**src/rtl/mips_pkg.sv**
```systemverilog
// Shared MIPS front-end definitions: instruction width, the opcodes used by the
// main decoder, and the fetch state encoding.
package mips_pkg;

    localparam int INSTR_W = 32;

    localparam logic [5:0] OP_RTYPE = 6'b000000;
    localparam logic [5:0] OP_LW    = 6'b100011;
    localparam logic [5:0] OP_SW    = 6'b101011;
    localparam logic [5:0] OP_BEQ   = 6'b000100;

    typedef enum logic [1:0] {
        ST_IDLE  = 2'd0,
        ST_FETCH = 2'd1,
        ST_HOLD  = 2'd2
    } fetch_state_e;

    function automatic logic [5:0] opcode_of(input logic [INSTR_W-1:0] word);
        return word[31:26];
    endfunction

endpackage

```
**src/rtl/instr_fetch_if.sv**
```systemverilog
// Fetch-unit bundle: instruction-memory req/ack port, branch redirect from
// execute, and the valid/ready instruction stream towards decode.
interface instr_fetch_if
    import mips_pkg::*;
#(
    parameter int ADDR_W = 32
) ();

    logic               imem_req;
    logic [ADDR_W-1:0]  imem_addr;
    logic               imem_ack;
    logic [INSTR_W-1:0] imem_rdata;

    logic               redirect;
    logic [ADDR_W-1:0]  redirect_pc;

    logic [INSTR_W-1:0] instr;
    logic [ADDR_W-1:0]  instr_pc;
    logic [5:0]         opcode;
    logic               instr_valid;
    logic               instr_ready;

    // master = the fetch unit; slave = memory/execute/decode environment
    modport master (
        output imem_req, imem_addr, instr, instr_pc, opcode, instr_valid,
        input  imem_ack, imem_rdata, redirect, redirect_pc, instr_ready
    );

    modport slave (
        input  imem_req, imem_addr, instr, instr_pc, opcode, instr_valid,
        output imem_ack, imem_rdata, redirect, redirect_pc, instr_ready
    );

endinterface

```
**src/rtl/fetch_pc.sv**
```systemverilog
// Program counter with +4 increment, redirect / saved-target loading and the
// flush flag that marks an in-flight fetch as stale.
module fetch_pc #(
    parameter int                ADDR_W   = 32,
    parameter logic [ADDR_W-1:0] RESET_PC = '0
) (
    input  logic              clk,
    input  logic              rst_n,
    input  logic              inc_i,
    input  logic              take_i,
    input  logic              save_i,
    input  logic              load_i,
    input  logic              redirect_i,
    input  logic [ADDR_W-1:0] redirect_pc_i,
    output logic [ADDR_W-1:0] pc_o,
    output logic              flush_o
);

    logic [ADDR_W-1:0] pc_q, pc_d;
    logic [ADDR_W-1:0] saved_q, saved_d;
    logic              flush_q, flush_d;
    logic [ADDR_W-1:0] target;
    logic [1:0]        unused_target_lsbs;

    // Branch targets are word addresses; the byte offset is discarded.
    assign target             = {redirect_pc_i[ADDR_W-1:2], 2'b00};
    assign unused_target_lsbs = redirect_pc_i[1:0];

    always_comb begin
        pc_d    = pc_q;
        saved_d = saved_q;
        flush_d = flush_q;
        if (inc_i) begin
            pc_d = pc_q + ADDR_W'(4);
        end else if (take_i) begin
            // Stale fetch completed: jump to the freshest known target.
            pc_d    = redirect_i ? target : saved_q;
            flush_d = 1'b0;
        end else if (save_i) begin
            saved_d = target;
            flush_d = 1'b1;
        end else if (load_i) begin
            pc_d = target;
        end
    end

    always_ff @(posedge clk or negedge rst_n) begin
        if (!rst_n) begin
            pc_q    <= RESET_PC;
            saved_q <= RESET_PC;
            flush_q <= 1'b0;
        end else begin
            pc_q    <= pc_d;
            saved_q <= saved_d;
            flush_q <= flush_d;
        end
    end

    assign pc_o    = pc_q;
    assign flush_o = flush_q;

endmodule

```
**src/rtl/instr_fetch.sv**
```systemverilog
// Instruction fetch unit: IDLE/FETCH/HOLD sequencer and instruction register,
// feeding decode over valid/ready and accepting redirects from execute.
module instr_fetch
    import mips_pkg::*;
#(
    parameter int                ADDR_W   = 32,
    parameter logic [ADDR_W-1:0] RESET_PC = '0
) (
    input  logic          clk,
    input  logic          rst_n,
    instr_fetch_if.master fif
);

    fetch_state_e       state_q, state_d;
    logic [INSTR_W-1:0] instr_q, instr_d;
    logic [ADDR_W-1:0]  instr_pc_q, instr_pc_d;

    logic              pc_inc, pc_take, pc_save, pc_load;
    logic [ADDR_W-1:0] pc;
    logic              flush;

    fetch_pc #(
        .ADDR_W   (ADDR_W),
        .RESET_PC (RESET_PC)
    ) u_fetch_pc (
        .clk           (clk),
        .rst_n         (rst_n),
        .inc_i         (pc_inc),
        .take_i        (pc_take),
        .save_i        (pc_save),
        .load_i        (pc_load),
        .redirect_i    (fif.redirect),
        .redirect_pc_i (fif.redirect_pc),
        .pc_o          (pc),
        .flush_o       (flush)
    );

    always_comb begin
        state_d    = state_q;
        instr_d    = instr_q;
        instr_pc_d = instr_pc_q;
        pc_inc     = 1'b0;
        pc_take    = 1'b0;
        pc_save    = 1'b0;
        pc_load    = 1'b0;
        case (state_q)
            ST_IDLE: begin
                state_d = ST_FETCH;
                pc_load = fif.redirect;
            end
            ST_FETCH: begin
                if (fif.imem_ack) begin
                    if (flush || fif.redirect) begin
                        pc_take = 1'b1;
                    end else begin
                        instr_d    = fif.imem_rdata;
                        instr_pc_d = pc;
                        pc_inc     = 1'b1;
                        state_d    = ST_HOLD;
                    end
                end else if (fif.redirect) begin
                    // Address must stay put until the memory answers.
                    pc_save = 1'b1;
                end
            end
            ST_HOLD: begin
                if (fif.redirect) begin
                    pc_load = 1'b1;
                    state_d = ST_FETCH;
                end else if (fif.instr_ready) begin
                    state_d = ST_FETCH;
                end
            end
            default: state_d = ST_IDLE;
        endcase
    end

    always_ff @(posedge clk or negedge rst_n) begin
        if (!rst_n) begin
            state_q    <= ST_IDLE;
            instr_q    <= '0;
            instr_pc_q <= RESET_PC;
        end else begin
            state_q    <= state_d;
            instr_q    <= instr_d;
            instr_pc_q <= instr_pc_d;
        end
    end

    // Outputs come straight from registers so reset clears them asynchronously.
    assign fif.imem_req    = (state_q == ST_FETCH);
    assign fif.imem_addr   = pc;
    assign fif.instr       = instr_q;
    assign fif.instr_pc    = instr_pc_q;
    assign fif.opcode      = opcode_of(instr_q);
    assign fif.instr_valid = (state_q == ST_HOLD);

endmodule
```
**src/flat_wrapper.sv**
```systemverilog
// flat-port wrapper written by rule: the top's interface ports become plain ports
module instr_fetch_flat import mips_pkg::*;
#(
    parameter int                ADDR_W   = 32,
    parameter logic [ADDR_W-1:0] RESET_PC = '0
)
  (clk, rst_n, fif_imem_req, fif_imem_addr, fif_instr, fif_instr_pc, fif_opcode, fif_instr_valid, fif_imem_ack, fif_imem_rdata, fif_redirect, fif_redirect_pc, fif_instr_ready);
  instr_fetch_if #(.ADDR_W(ADDR_W)) fif_i ();
  input  logic clk;
  input  logic rst_n;
  output wire logic [$bits(fif_i.imem_req)-1:0] fif_imem_req;
  output wire logic [$bits(fif_i.imem_addr)-1:0] fif_imem_addr;
  output wire logic [$bits(fif_i.instr)-1:0] fif_instr;
  output wire logic [$bits(fif_i.instr_pc)-1:0] fif_instr_pc;
  output wire logic [$bits(fif_i.opcode)-1:0] fif_opcode;
  output wire logic [$bits(fif_i.instr_valid)-1:0] fif_instr_valid;
  input wire logic [$bits(fif_i.imem_ack)-1:0] fif_imem_ack;
  input wire logic [$bits(fif_i.imem_rdata)-1:0] fif_imem_rdata;
  input wire logic [$bits(fif_i.redirect)-1:0] fif_redirect;
  input wire logic [$bits(fif_i.redirect_pc)-1:0] fif_redirect_pc;
  input wire logic [$bits(fif_i.instr_ready)-1:0] fif_instr_ready;
  assign fif_imem_req = fif_i.imem_req;
  assign fif_imem_addr = fif_i.imem_addr;
  assign fif_instr = fif_i.instr;
  assign fif_instr_pc = fif_i.instr_pc;
  assign fif_opcode = fif_i.opcode;
  assign fif_instr_valid = fif_i.instr_valid;
  assign fif_i.imem_ack = fif_imem_ack;
  assign fif_i.imem_rdata = fif_imem_rdata;
  assign fif_i.redirect = fif_redirect;
  assign fif_i.redirect_pc = fif_redirect_pc;
  assign fif_i.instr_ready = fif_instr_ready;
  instr_fetch #(.ADDR_W(ADDR_W), .RESET_PC(RESET_PC)) u_core (.clk(clk), .rst_n(rst_n), .fif(fif_i));
endmodule
```
**config.mk**
```make
export PLATFORM = asap7
export DESIGN_NAME = instr_fetch_flat
export DESIGN_NICKNAME = d
export VERILOG_FILES = /design/src/rtl/mips_pkg.sv /design/src/rtl/instr_fetch_if.sv /design/src/rtl/fetch_pc.sv /design/src/rtl/instr_fetch.sv /design/src/flat_wrapper.sv
export SDC_FILE = /design/constraint.sdc
export NUM_CORES = 1
export LEC_CHECK = 0
export BUFFER_PORTS_ARGS = -buffer_cell BUFx2_ASAP7_75t_R
export CAP_MARGIN = 20
export CORE_AREA = 1.2 1.2 14.6 14.8
export CORNER = WC
export CTS_CLUSTER_DIAMETER = 50
export CTS_CLUSTER_SIZE = 24
export DETAILED_ROUTE_END_ITERATION = 8
export DIE_AREA = 0 0 15.8 16
export PLACE_DENSITY = 0.81
export SETUP_SLACK_MARGIN = 15.0
export SLEW_MARGIN = 20
export SYNTH_ARGS = -nofsm -noshare
export SYNTH_HDL_FRONTEND = slang
export SYNTH_SLANG_ARGS = --single-unit
```
**constraint.sdc**
```tcl
# times in ps, capacitances in fF
create_clock -name clk -period 690 [get_ports clk]
set_input_delay 138 -clock clk [delete_from_list [all_inputs] [get_ports clk]]
set_output_delay 138 -clock clk [all_outputs]
set_load 2 [all_outputs]
```
==> results.json, run 1 <==
{
  "status": "complete, no violations",
  "cts_root_buffer": "BUFx4",
  "finalCriticalPeriod_ps": 568,
  "yosysTopAreaCell": "DFFASRHQNx1",
  "fp-row-count": 49,
  "p_leak_nw": 1110,
  "yosys.area_share.adder": 0,
  "fin_util": 0.681,
  "drc_errors": 0,
  "synth_top_cell_area_share": 0.490,
  "clock.fmax_mhz": 1760,
  "synth_common_cells": "DFFASRHQNx1 (125), INVx1 (113), AO21x1 (78)",
  "slew_violations": 0,
  "hold_viol": 0,
  "power_uw": 857,
  "peakVddDrop_v": 0.00205,
  "antennaDiodeCount": 0,
  "core_sq_um": 176,
  "grt_max_degree": 77,
  "synth_area_leaders": "DFFASRHQNx1 (49%), AO21x1 (7.1%), INVx1 (5.1%)",
  "worst-slew-pin-transition_ps": 242,
  "post_cts_resize_count": 0,
  "io_pins": 173,
  "fill_cells": 1011,
  "synth-compound-area-share": 0.210,
  "ant_nets": 0,
  "yosysWarnings": 1,
  "report.final.setup_viol": 0,
  "rr_endpoint": "u_core.u_fetch_pc.pc_o[22]$_DFFE_PN0P_",
  "postPlaceCellArea_sq_um": 114,
  "place_congestion": 0.577,
  "wl_m2_um": 734,
  "rsz0062_at_grt": "false",
  "synth-main-ff-cell": "DFFASRHQNx1",
  "syn2layout_area_growth_pct": 24.2,
  "synthArstFlopShare": 1.00,
  "grt_pass1_vias": 6539,
  "end_kind": "output port",
  "r2r_start": "u_core.state_q[1]$_DFFE_PN0P_",
  "r2r_cells": 5,
  "placed_cells": 1046,
  "synth_comb_area_leader": "compound AO/OA/AOI/OAI gates",
  "initial_core_util": 0.548,
  "final_area_sq_um": 120,
  "yosysUniqueCellTypes": 31,
  "grt_util_all_layers": 0.103,
  "die_area_sq_um": 253,
  "critPathLaunchType": "flop",
  "routed_via_density": 6.78,
  "finalWirelength_um": 2160,
  "crit_arrival_ps": 430,
  "synthSimpleGateAreaFrac": 0.201,
  "critPathRequiredTime_ps": 552,
  "seqCellArea_sq_um": 47.4,
  "setup_slack_ps": 122,
  "min_path_type": "primary input to async pin",
  "dp_hpwl_um": 1620,
  "synth.most_common_cell": "DFFASRHQNx1",
  "h-tree-depth": 4,
  "die_h_um": 16,
  "drt_pass1_iterations": 4,
  "grt_overflow": 0,
  "timing.critical_path.fanout_max": 11,
  "nets": 1041,
  "syn_area_per_cell_sq_um": 0.138,
  "whs_ps": 29.0,
  "tns_ps": 0,
  "wl_per_cell_um": 1.99,
  "fin_crit_sh": 0.823,
  "finalClockSkew_ps": 7.59,
  "maxSlewHeadroom": 0.243,
  "drive_gt1_frac": 0.332,
  "cts.sinks": 125,
  "grt_first_pass_wirelength_um": 3340,
  "synthXorXnorAreaFrac": 0,
  "reg2reg_slack_ps": 122,
  "wl_m3_um": 1000,
  "dp_slack_ps": 114,
  "synth_area_sq_um": 96.7,
  "die_x_um": 15.8,
  "powerDensity_mw_per_mm2": 7130,
  "cts_buffer_depth": 2,
  "yosys_register_bits": 125,
  "ys_seq_area_frac": 0.490,
  "synth_cells": 702,
  "finalNonFillerCells": 1083,
  "multi_input_area_sq_um": 39.8,
  "vias": 7340,
  "cts_setup_buffers": 0,
  "wl_m4_um": 297,
  "cts_made_buffers": 17,
  "critical_path_class": "flop to output port",
  "io_buffers": 166,
  "worstSkewPairLatency_ps": 122,
  "drt_iter0_drc": 241,
  "clk_pin_slew_ps": 22,
  "cts_tree": "done",
  "maxCapViolations": 0
}
worst max-delay path, cell delays in order, from the launching register on:
cell         delay, ps
DFFASRHQNx1        135
INVx1               87
AND2x2              53
BUFx2               32
power by group:
part	switching, mW	internal (mW)
Sequential	0.0625	0.276
Combinational	0.178	0.160
Clock	0.0679	0.111
Total	0.309	0.547
repair_timing:
item                                   CTS  global route
setup endpoints to repair                0             0
endpoints found under the hold margin    0             2
hold buffers                             0             1
metal layers:
| metal | part of all wire | up-vias | track usage |
|---|---|---|---|
| M7 | 0 | - | 0 |
| M6 | 0 | 0 | 0 |
| M5 | 0.056 | 0 | 0.0417 |
| M4 | 0.14 | 134 | 0.0347 |
| M3 | 0.47 | 610 | 0.193 |
| M2 | 0.34 | 3851 | 0.240 |
| M1 | - | 2745 | - |
cell families after synthesis:
group,Yosys count
other cells,2
flops,125
compound gates,191
simple gates,211
buf+inv,173
area by class of cell:
cell class	count	area share
clock buffer	25	0.0387
timing repair buffer	184	0.119
tap	98	0.0238
clock inverter	7	0.00497
sequential	125	0.394
multi-input combinational	402	0.331
inverter	113	0.0411
tie	129	0.0469
cell usage in the layout, fill, tap and decap left out, types with 3 or more instances in the layout:
cell and count:
AO221x1 3, INVx1 113, AND3x1 6, OR5x1 11, OAI22x1 7, TIELOx1 4
BUFx8 3, AO32x1 6, OA22x2 3, TIEHIx1 125, BUFx10 20, AOI211x1 3
DFFASRHQNx1 125, AO22x1 3, OR3x1 27, AO21x1 78, OR4x1 26, NOR2x1 43
AND4x1 5, AND2x2 43, NAND2x1 36, BUFx3 4, AOI21x1 16, OA21x2 34
OR2x2 10, OA211x2 19, OAI21x1 11, AOI22x1 6, INVx4 4, BUFx2 175
flip-flops by register name, summed over array words and instances (netlist names):
name,flops
u_core.u_fetch_pc.saved_q,30
u_core.u_fetch_pc.flush_o,1
u_core.fif.instr_pc,30
u_core.state_q,2
u_core.u_fetch_pc.pc_o,30
u_core.fif.instr,32
worst max path at each step:
stage | from | to | slack (ps) | cells after the start
after floorplan | u_core.u_fetch_pc.pc_o[11]$_DFFE_PN0P_ | u_core.u_fetch_pc.pc_o[20]$_DFFE_PN0P_ | 183 | 6
after global placement | fif_imem_ack | u_core.u_fetch_pc.pc_o[22]$_DFFE_PN0P_ | 121 | 6
after detailed placement | fif_imem_ack | u_core.u_fetch_pc.pc_o[22]$_DFFE_PN0P_ | 114 | 6
after CTS | u_core.state_q[0]$_DFFE_PN0P_ | fif_imem_req | 125 | 3
after global routing | u_core.state_q[0]$_DFFE_PN0P_ | fif_imem_req | 110 | 3
final | u_core.state_q[0]$_DFFE_PN0P_ | fif_imem_req | 122 | 3
No activity file was read; power rests on OpenSTA's default activity.
==> run 2: changes to the inputs <==
ABC_AREA = 1   (was unset)
CORE_AREA = 1.2 1.2 16 16.2   (was 1.2 1.2 14.6 14.8)
DIE_AREA = 0 0 17.2 17.4   (was 0 0 15.8 16)
PLACE_DENSITY = 0.78   (was 0.81)
clock period = 510 ps   (was 690 ps; I/O delays follow)
==> run 2 against run 1 <==
Against the previous run:
- area after synthesis grew 13%
- synthesized cell count grew 20%
- clock power grew 30%
- highest routed layer unchanged
==> results.json, run 2 <==
{
  "ant_nets": 0,
  "finalCriticalPeriod_ps": 478,
  "yosysTopAreaCell": "DFFASRHQNx1",
  "cts_made_buffers": 17,
  "place_congestion": 0.564,
  "finalClockSkew_ps": 9.32,
  "rsz0062_at_grt": "false",
  "min_to": "u_core.fif.instr[25]$_DFFE_PN0P_",
  "synth_top_cell_area_share": 0.432,
  "critPathRequiredTime_ps": 601,
  "largest_register_ffs": 32,
  "syn_area_per_cell_sq_um": 0.131,
  "final_area_sq_um": 135,
  "syn2layout_area_growth_pct": 23.2,
  "clock.fmax_mhz": 2090,
  "synth_common_cells": "NOR2x1 (153), DFFASRHQNx1 (125), INVx1 (124)",
  "fin_util": 0.618,
  "finalWirelength_um": 2330,
  "nets": 1206,
  "critPathLaunchType": "flop",
  "grt_util_all_layers": 0.0968,
  "synth-main-ff-cell": "DFFASRHQNx1",
  "cts.sinks": 125,
  "grt_max_degree": 63,
  "hold_viol": 0,
  "slew_violations": 0,
  "synthArstFlopShare": 1.00,
  "whs_ps": 7.92,
  "wl_per_cell_um": 1.85,
  "core_sq_um": 219,
  "timing.critical_path.fanout_max": 27,
  "grt_first_pass_wirelength_um": 3760,
  "drc_errors": 0,
  "synth.most_common_cell": "NOR2x1",
  "fill_cells": 1232,
  "post_cts_resize_count": 0,
  "final_common_cell": "BUFx2",
  "maxSlewHeadroom": 0.365,
  "worst-slew-pin-transition_ps": 203,
  "synth_area_leaders": "DFFASRHQNx1 (43%), NOR2x1 (12%), AO21x1 (8.5%)",
  "min_path_type": "primary input to flop",
  "drt_iter0_drc": 197,
  "peakVddDrop_v": 0.00296,
  "wl_m2_um": 900,
  "die_h_um": 17.4,
  "powerDensity_mw_per_mm2": 10200,
  "crit_arrival_ps": 569,
  "die_x_um": 17.2,
  "r2r_start": "u_core.state_q[1]$_DFFE_PN0P_",
  "fin_crit_sh": 0.937,
  "initial_core_util": 0.501,
  "io_pins": 173,
  "cts_tree": "done",
  "status": "complete, no violations",
  "synth_area_sq_um": 110,
  "clk_pin_slew_ps": 23,
  "r2r_cells": 6,
  "grt_overflow": 0,
  "grt_pass1_vias": 7525,
  "h-tree-depth": 4,
  "vias": 7862,
  "yosys_register_bits": 125,
  "report.final.setup_viol": 0,
  "min_path_cells": 2,
  "drt_pass1_iterations": 4,
  "antennaDiodeCount": 0,
  "end_kind": "flop",
  "placed_cells": 1216,
  "cts_root_buffer": "BUFx4",
  "drive_gt1_frac": 0.272,
  "routed_via_density": 6.24,
  "ys_seq_area_frac": 0.432,
  "fp-row-count": 55,
  "hold_start": "fif_imem_rdata[25]",
  "postPlaceCellArea_sq_um": 129,
  "maxCapViolations": 0,
  "critical_path_class": "flop to flop",
  "wl_m3_um": 1090,
  "yosysWarnings": 1,
  "tns_ps": 0,
  "worstSkewPairLatency_ps": 126,
  "synth_cells": 839,
  "p_leak_nw": 1220,
  "wl_m4_um": 246,
  "yosysUniqueCellTypes": 28,
  "finalNonFillerCells": 1260,
  "dp_hpwl_um": 1790,
  "rr_endpoint": "u_core.fif.instr[14]$_DFFE_PN0P_",
  "die_area_sq_um": 299,
  "io_buffers": 166,
  "mostFrequentLayoutCells": "BUFx2 (184), NOR2x1 (153), DFFASRHQNx1 (125), TIEHIx1 (125), INVx1 (124)",
  "cts_buffer_depth": 2,
  "reg2reg_slack_ps": 32
}
-- run 2: cell count changes after synthesis, moves of 14 or more --
cell / delta
AND2x2: +16
AND3x1: +14
AO21x1: +29
AOI21x1: +56
BUFx2: -25
NAND2x1: +29
NOR2x1: +110
OA211x2: -19
OA21x2: -24
OR3x1: -27
OR4x1: -25
-- run 2: report_power, final --
part	internal (mW)	switching [mW]
clock	0.126	0.105
sequential	0.395	0.0962
combinational	0.285	0.366
total	0.805	0.567
-- run 2: worst max-delay path: stages (launching register included) --
cell and delay (ps):
DFFASRHQNx1 126, NAND3x2 69, NOR2x2 34, BUFx6f 44, BUFx2 96, NOR2x1 30
AO21x1 31
-- run 2: area by class of cell --
cell class                      instances  area (sq um)  area share
Multi-Input combinational cell        539          52.8       0.391
Timing Repair Buffer                  199          15.3       0.113
Tie cell                              129          5.64      0.0417
Clock inverter                         14          1.78      0.0132
Tap cell                              110          3.21      0.0237
Clock buffer                           18          3.54      0.0262
Sequential cell                       125          47.4       0.351
Inverter                              126          5.54      0.0410
-- run 2: timing repair --
action,4_1_cts,5_1_grt
setup buffers,0,0
hold endpoints to repair,0,12
hold buffers,0,12
-- run 2: how the worst max path moves through the flow --
stage / start / to / slack (ps) / depth (start not counted)
after CTS: u_core.state_q[1]$_DFFE_PN0P_ / u_core.fif.instr_pc[4]$_DFFE_PN0P_ / 40 / 7
after global placement: fif_redirect / u_core.u_fetch_pc.saved_q[20]$_DFFE_PN0P_ / 38 / 5
after global routing: u_core.state_q[1]$_DFFE_PN0P_ / u_core.fif.instr[14]$_DFFE_PN0P_ / 16 / 6
after detailed placement: fif_redirect / u_core.u_fetch_pc.saved_q[29]$_DFFE_PN0P_ / 37 / 5
after floorplan: u_core.state_q[1]$_DFFE_PN0P_ / u_core.u_fetch_pc.pc_o[10]$_DFFE_PN0P_ / 105 / 7
final: u_core.state_q[1]$_DFFE_PN0P_ / u_core.fif.instr[14]$_DFFE_PN0P_ / 32 / 6
-- run 2: layer usage --
metal,vias to the layer above,part of all wire,track usage
M3,483,0.47,0.182
M1,3089,-,-
M7,-,0,0
M4,100,0.11,0.0321
M6,0,0,0
M2,4190,0.39,0.233
M5,0,0.041,0.0297
-- run 2: cells by family (layout without fill, tap and decap cells) --
logic type	count (synthesis)	after routing	share of synthesized area
and+or+nand+nor	322	322	0.272
buffers and inverters	173	357	0.0857
xor gates and xnor gates	1	1	0.00146
other	2	129	0.000798
DFF	125	125	0.432
AOI/OAI and AO/OA	216	216	0.208
-- run 2: stage by stage --
| stage | total power [mW] | setup WS (ps) |
|---|---|---|
| floorplan | 0.982 | 105 |
| global placement | 1.14 | 38.3 |
| detailed placement | 1.15 | 36.8 |
| CTS | 1.38 | 40.1 |
| global route | 1.43 | 16.1 |
| finish | 1.37 | 32.2 |
==> run 3: changes to the inputs <==
CORE_AREA = 1.2 1.2 16.3 16.5   (was 1.2 1.2 16 16.2)
DIE_AREA = 0 0 17.5 17.7   (was 0 0 17.2 17.4)
PLACE_DENSITY = 0.77   (was 0.78)
SYNTH_HIERARCHICAL = 1   (was unset)
SYNTH_MINIMUM_KEEP_SIZE = 0   (was unset)
==> run 3 against run 2 <==
Against the previous run:
- clock power grew 4%
- wire length increased by 0.56%
- sequential cell count grew 2
- sequential share of layout area down 0.57 points
- synthesized cell count increased by 3.2%
- largest power group unchanged
==> results.json, run 3 <==
{
  "status": "complete, no violations",
  "io_pins": 173,
  "critPathLaunchType": "flop",
  "tns_ps": 0,
  "h-tree-depth": 4,
  "synth_top_cell_area_share": 0.424,
  "cts_buffer_depth": 2,
  "synth-main-ff-cell": "DFFASRHQNx1",
  "fp-row-count": 56,
  "cts_root_buffer": "BUFx4",
  "finalCriticalPeriod_ps": 472,
  "dp_hpwl_um": 1800,
  "peakVddDrop_v": 0.00371,
  "p_leak_nw": 1310,
  "critical_path_class": "flop to flop",
  "die_h_um": 17.7,
  "whs_ps": 5.05,
  "seqCellArea_sq_um": 48.1,
  "ys_seq_area_frac": 0.424,
  "synthArstFlopShare": 1.00,
  "mostFrequentLayoutCells": "BUFx2 (203), INVx1 (176), OAI21x1 (140), DFFASRHQNx1 (127), TIEHIx1 (127)",
  "maxCapViolations": 0,
  "nets": 1252,
  "yosys_register_bits": 127,
  "maxSlewHeadroom": 0.278,
  "yosysWarnings": 34,
  "wl_m4_um": 204,
  "drt_pass1_iterations": 4,
  "postPlaceCellArea_sq_um": 132,
  "min_path_type": "primary input to flop",
  "syn_area_per_cell_sq_um": 0.131,
  "end_kind": "flop",
  "grt_pass1_vias": 7288,
  "drc_errors": 0,
  "powerDensity_mw_per_mm2": 10600,
  "critPathRequiredTime_ps": 598,
  "grt_overflow": 0,
  "wl_m3_um": 1120,
  "die_area_sq_um": 310,
  "synth.most_common_cell": "INVx1",
  "wl_m2_um": 917,
  "hold_viol": 0,
  "final_common_cell": "BUFx2",
  "drive_gt1_frac": 0.287,
  "clock.fmax_mhz": 2120,
  "grt_first_pass_wirelength_um": 3690,
  "io_buffers": 168,
  "fill_cells": 1247,
  "fin_util": 0.615,
  "die_x_um": 17.5,
  "drt_iter0_drc": 125,
  "rsz0062_at_grt": "false",
  "crit_arrival_ps": 560,
  "yosysUniqueCellTypes": 31,
  "timing.critical_path.fanout_max": 28,
  "synth_area_leaders": "DFFASRHQNx1 (42%), OAI21x1 (14%), NOR2x1 (7.6%)",
  "place_congestion": 0.549,
  "synth_cells": 866,
  "antennaDiodeCount": 0,
  "synth_common_cells": "INVx1 (178), OAI21x1 (140), DFFASRHQNx1 (127)",
  "cts_made_buffers": 17,
  "finalWirelength_um": 2340,
  "cts_tree": "done",
  "routed_via_density": 6.31,
  "initial_core_util": 0.501,
  "cts.sinks": 127,
  "fin_crit_sh": 0.925,
  "power_mw": 1.48,
  "report.final.setup_viol": 0,
  "multi_input_area_sq_um": 51.3,
  "core_sq_um": 227,
  "cts_setup_buffers": 0,
  "worstSkewPairLatency_ps": 122,
  "clk_pin_slew_ps": 22,
  "slew_violations": 0,
  "synth_area_sq_um": 114,
  "ant_nets": 0,
  "final_area_sq_um": 140,
  "grt_util_all_layers": 0.0914,
  "vias": 8250,
  "syn2layout_area_growth_pct": 22.8,
  "grt_max_degree": 70,
  "yosysTopAreaCell": "DFFASRHQNx1",
  "worst-slew-pin-transition_ps": 231,
  "finalClockSkew_ps": 8.08,
  "wl_per_cell_um": 1.79
}
==> run 3: changes by cell type after synthesis, moves of 25 or more <==
cell     change
AND2x2      -30
AO21x1      -38
AOI21x1     -38
INVx1       +54
NOR2x1      -54
OA21x2      +25
OAI21x1    +129
==> run 3: area by class of cell <==
type | count | share of cell area
clock buffers | 25 | 0.0326
multi-input cells | 501 | 0.367
flip-flops and latches | 127 | 0.345
tie cells | 129 | 0.0404
repair buffers | 223 | 0.128
inverters | 184 | 0.0592
clock inverters | 7 | 0.00418
well taps | 112 | 0.0234
==> run 3: cell families (layout without fill, tap and decap cells) <==
family,after synthesis,after routing,share of synthesized area
AND/OR/NAND/NOR,211,211,0.173
other,3,129,0.00115
buffers and inverters,235,439,0.124
AO/OA/AOI/OAI,290,290,0.278
flip-flops,127,127,0.424
==> run 3: stage by stage <==
| stage | cells | worst slack, ps |
|---|---|---|
| 4_1_cts | 1282 | 27.8 |
| 6_report | 1308 | 38.4 |
| 2_1_floorplan | 992 | 17.9 |
| 5_1_grt | 1308 | 16.4 |
| 3_5_place_dp | 1250 | 16.6 |
| 3_3_place_gp | 1250 | 20.2 |
==> run 3: final timing paths <==
check / from / end / slack [ps] / depth (start not counted)
min reg2reg: u_core/fif.instr_pc[10]$_DFFE_PN0P_ / u_core/fif.instr_pc[10]$_DFFE_PN0P_ / 94 / 3
min: fif_imem_rdata[12] / u_core/fif.instr[12]$_DFFE_PN0P_ / 5 / 3
max reg2reg: u_core/state_q[1]$_DFFE_PN0P_ / u_core/u_fetch_pc/pc_o[8]$_DFFE_PN0P_ / 38 / 11
max in group asynchronous: rst_n / u_core/fif.instr_pc[3]$_DFFE_PN0P_ / 319 / 2
min in group asynchronous: rst_n / u_core/fif.instr_pc[25]$_DFFE_PN0P_ / 8 / 1
max: u_core/state_q[1]$_DFFE_PN0P_ / u_core/u_fetch_pc/pc_o[8]$_DFFE_PN0P_ / 38 / 11
==> run 3: critical path: stages (launching register included) <==
cell and delay, ps:
DFFASRHQNx1 104, INVx2 27, NOR2x2 35, NAND3x2 31
INVx2 22, NOR2x1 21, INVx1 17, NOR2x1 37
BUFx10 59, AOI21x1 25, OAI21x1 16, OA21x2 35
==> run 3: power by group <==
group          switching, mW  internal [mW]  total, mW
logic                  0.449          0.308      0.758
clock network         0.0937          0.147      0.241
registers             0.0792          0.398      0.478
==> run 3: what timing repair did <==
item / CTS / global route
endpoints found under the hold margin: 0 / 24
setup endpoints to repair: 0 / 15
hold buffers: 0 / 24
gates resized for setup: 0 / 3
==> run 3: routing by layer <==
metal | vias to the layer above | part of all wire | GRT usage
M5 | 0 | 0.043 | 0.0330
M3 | 455 | 0.48 | 0.173
M7 | - | 0 | 0
M6 | 0 | 0 | 0
M2 | 4479 | 0.39 | 0.224
M1 | 3194 | - | -
M4 | 122 | 0.087 | 0.0213
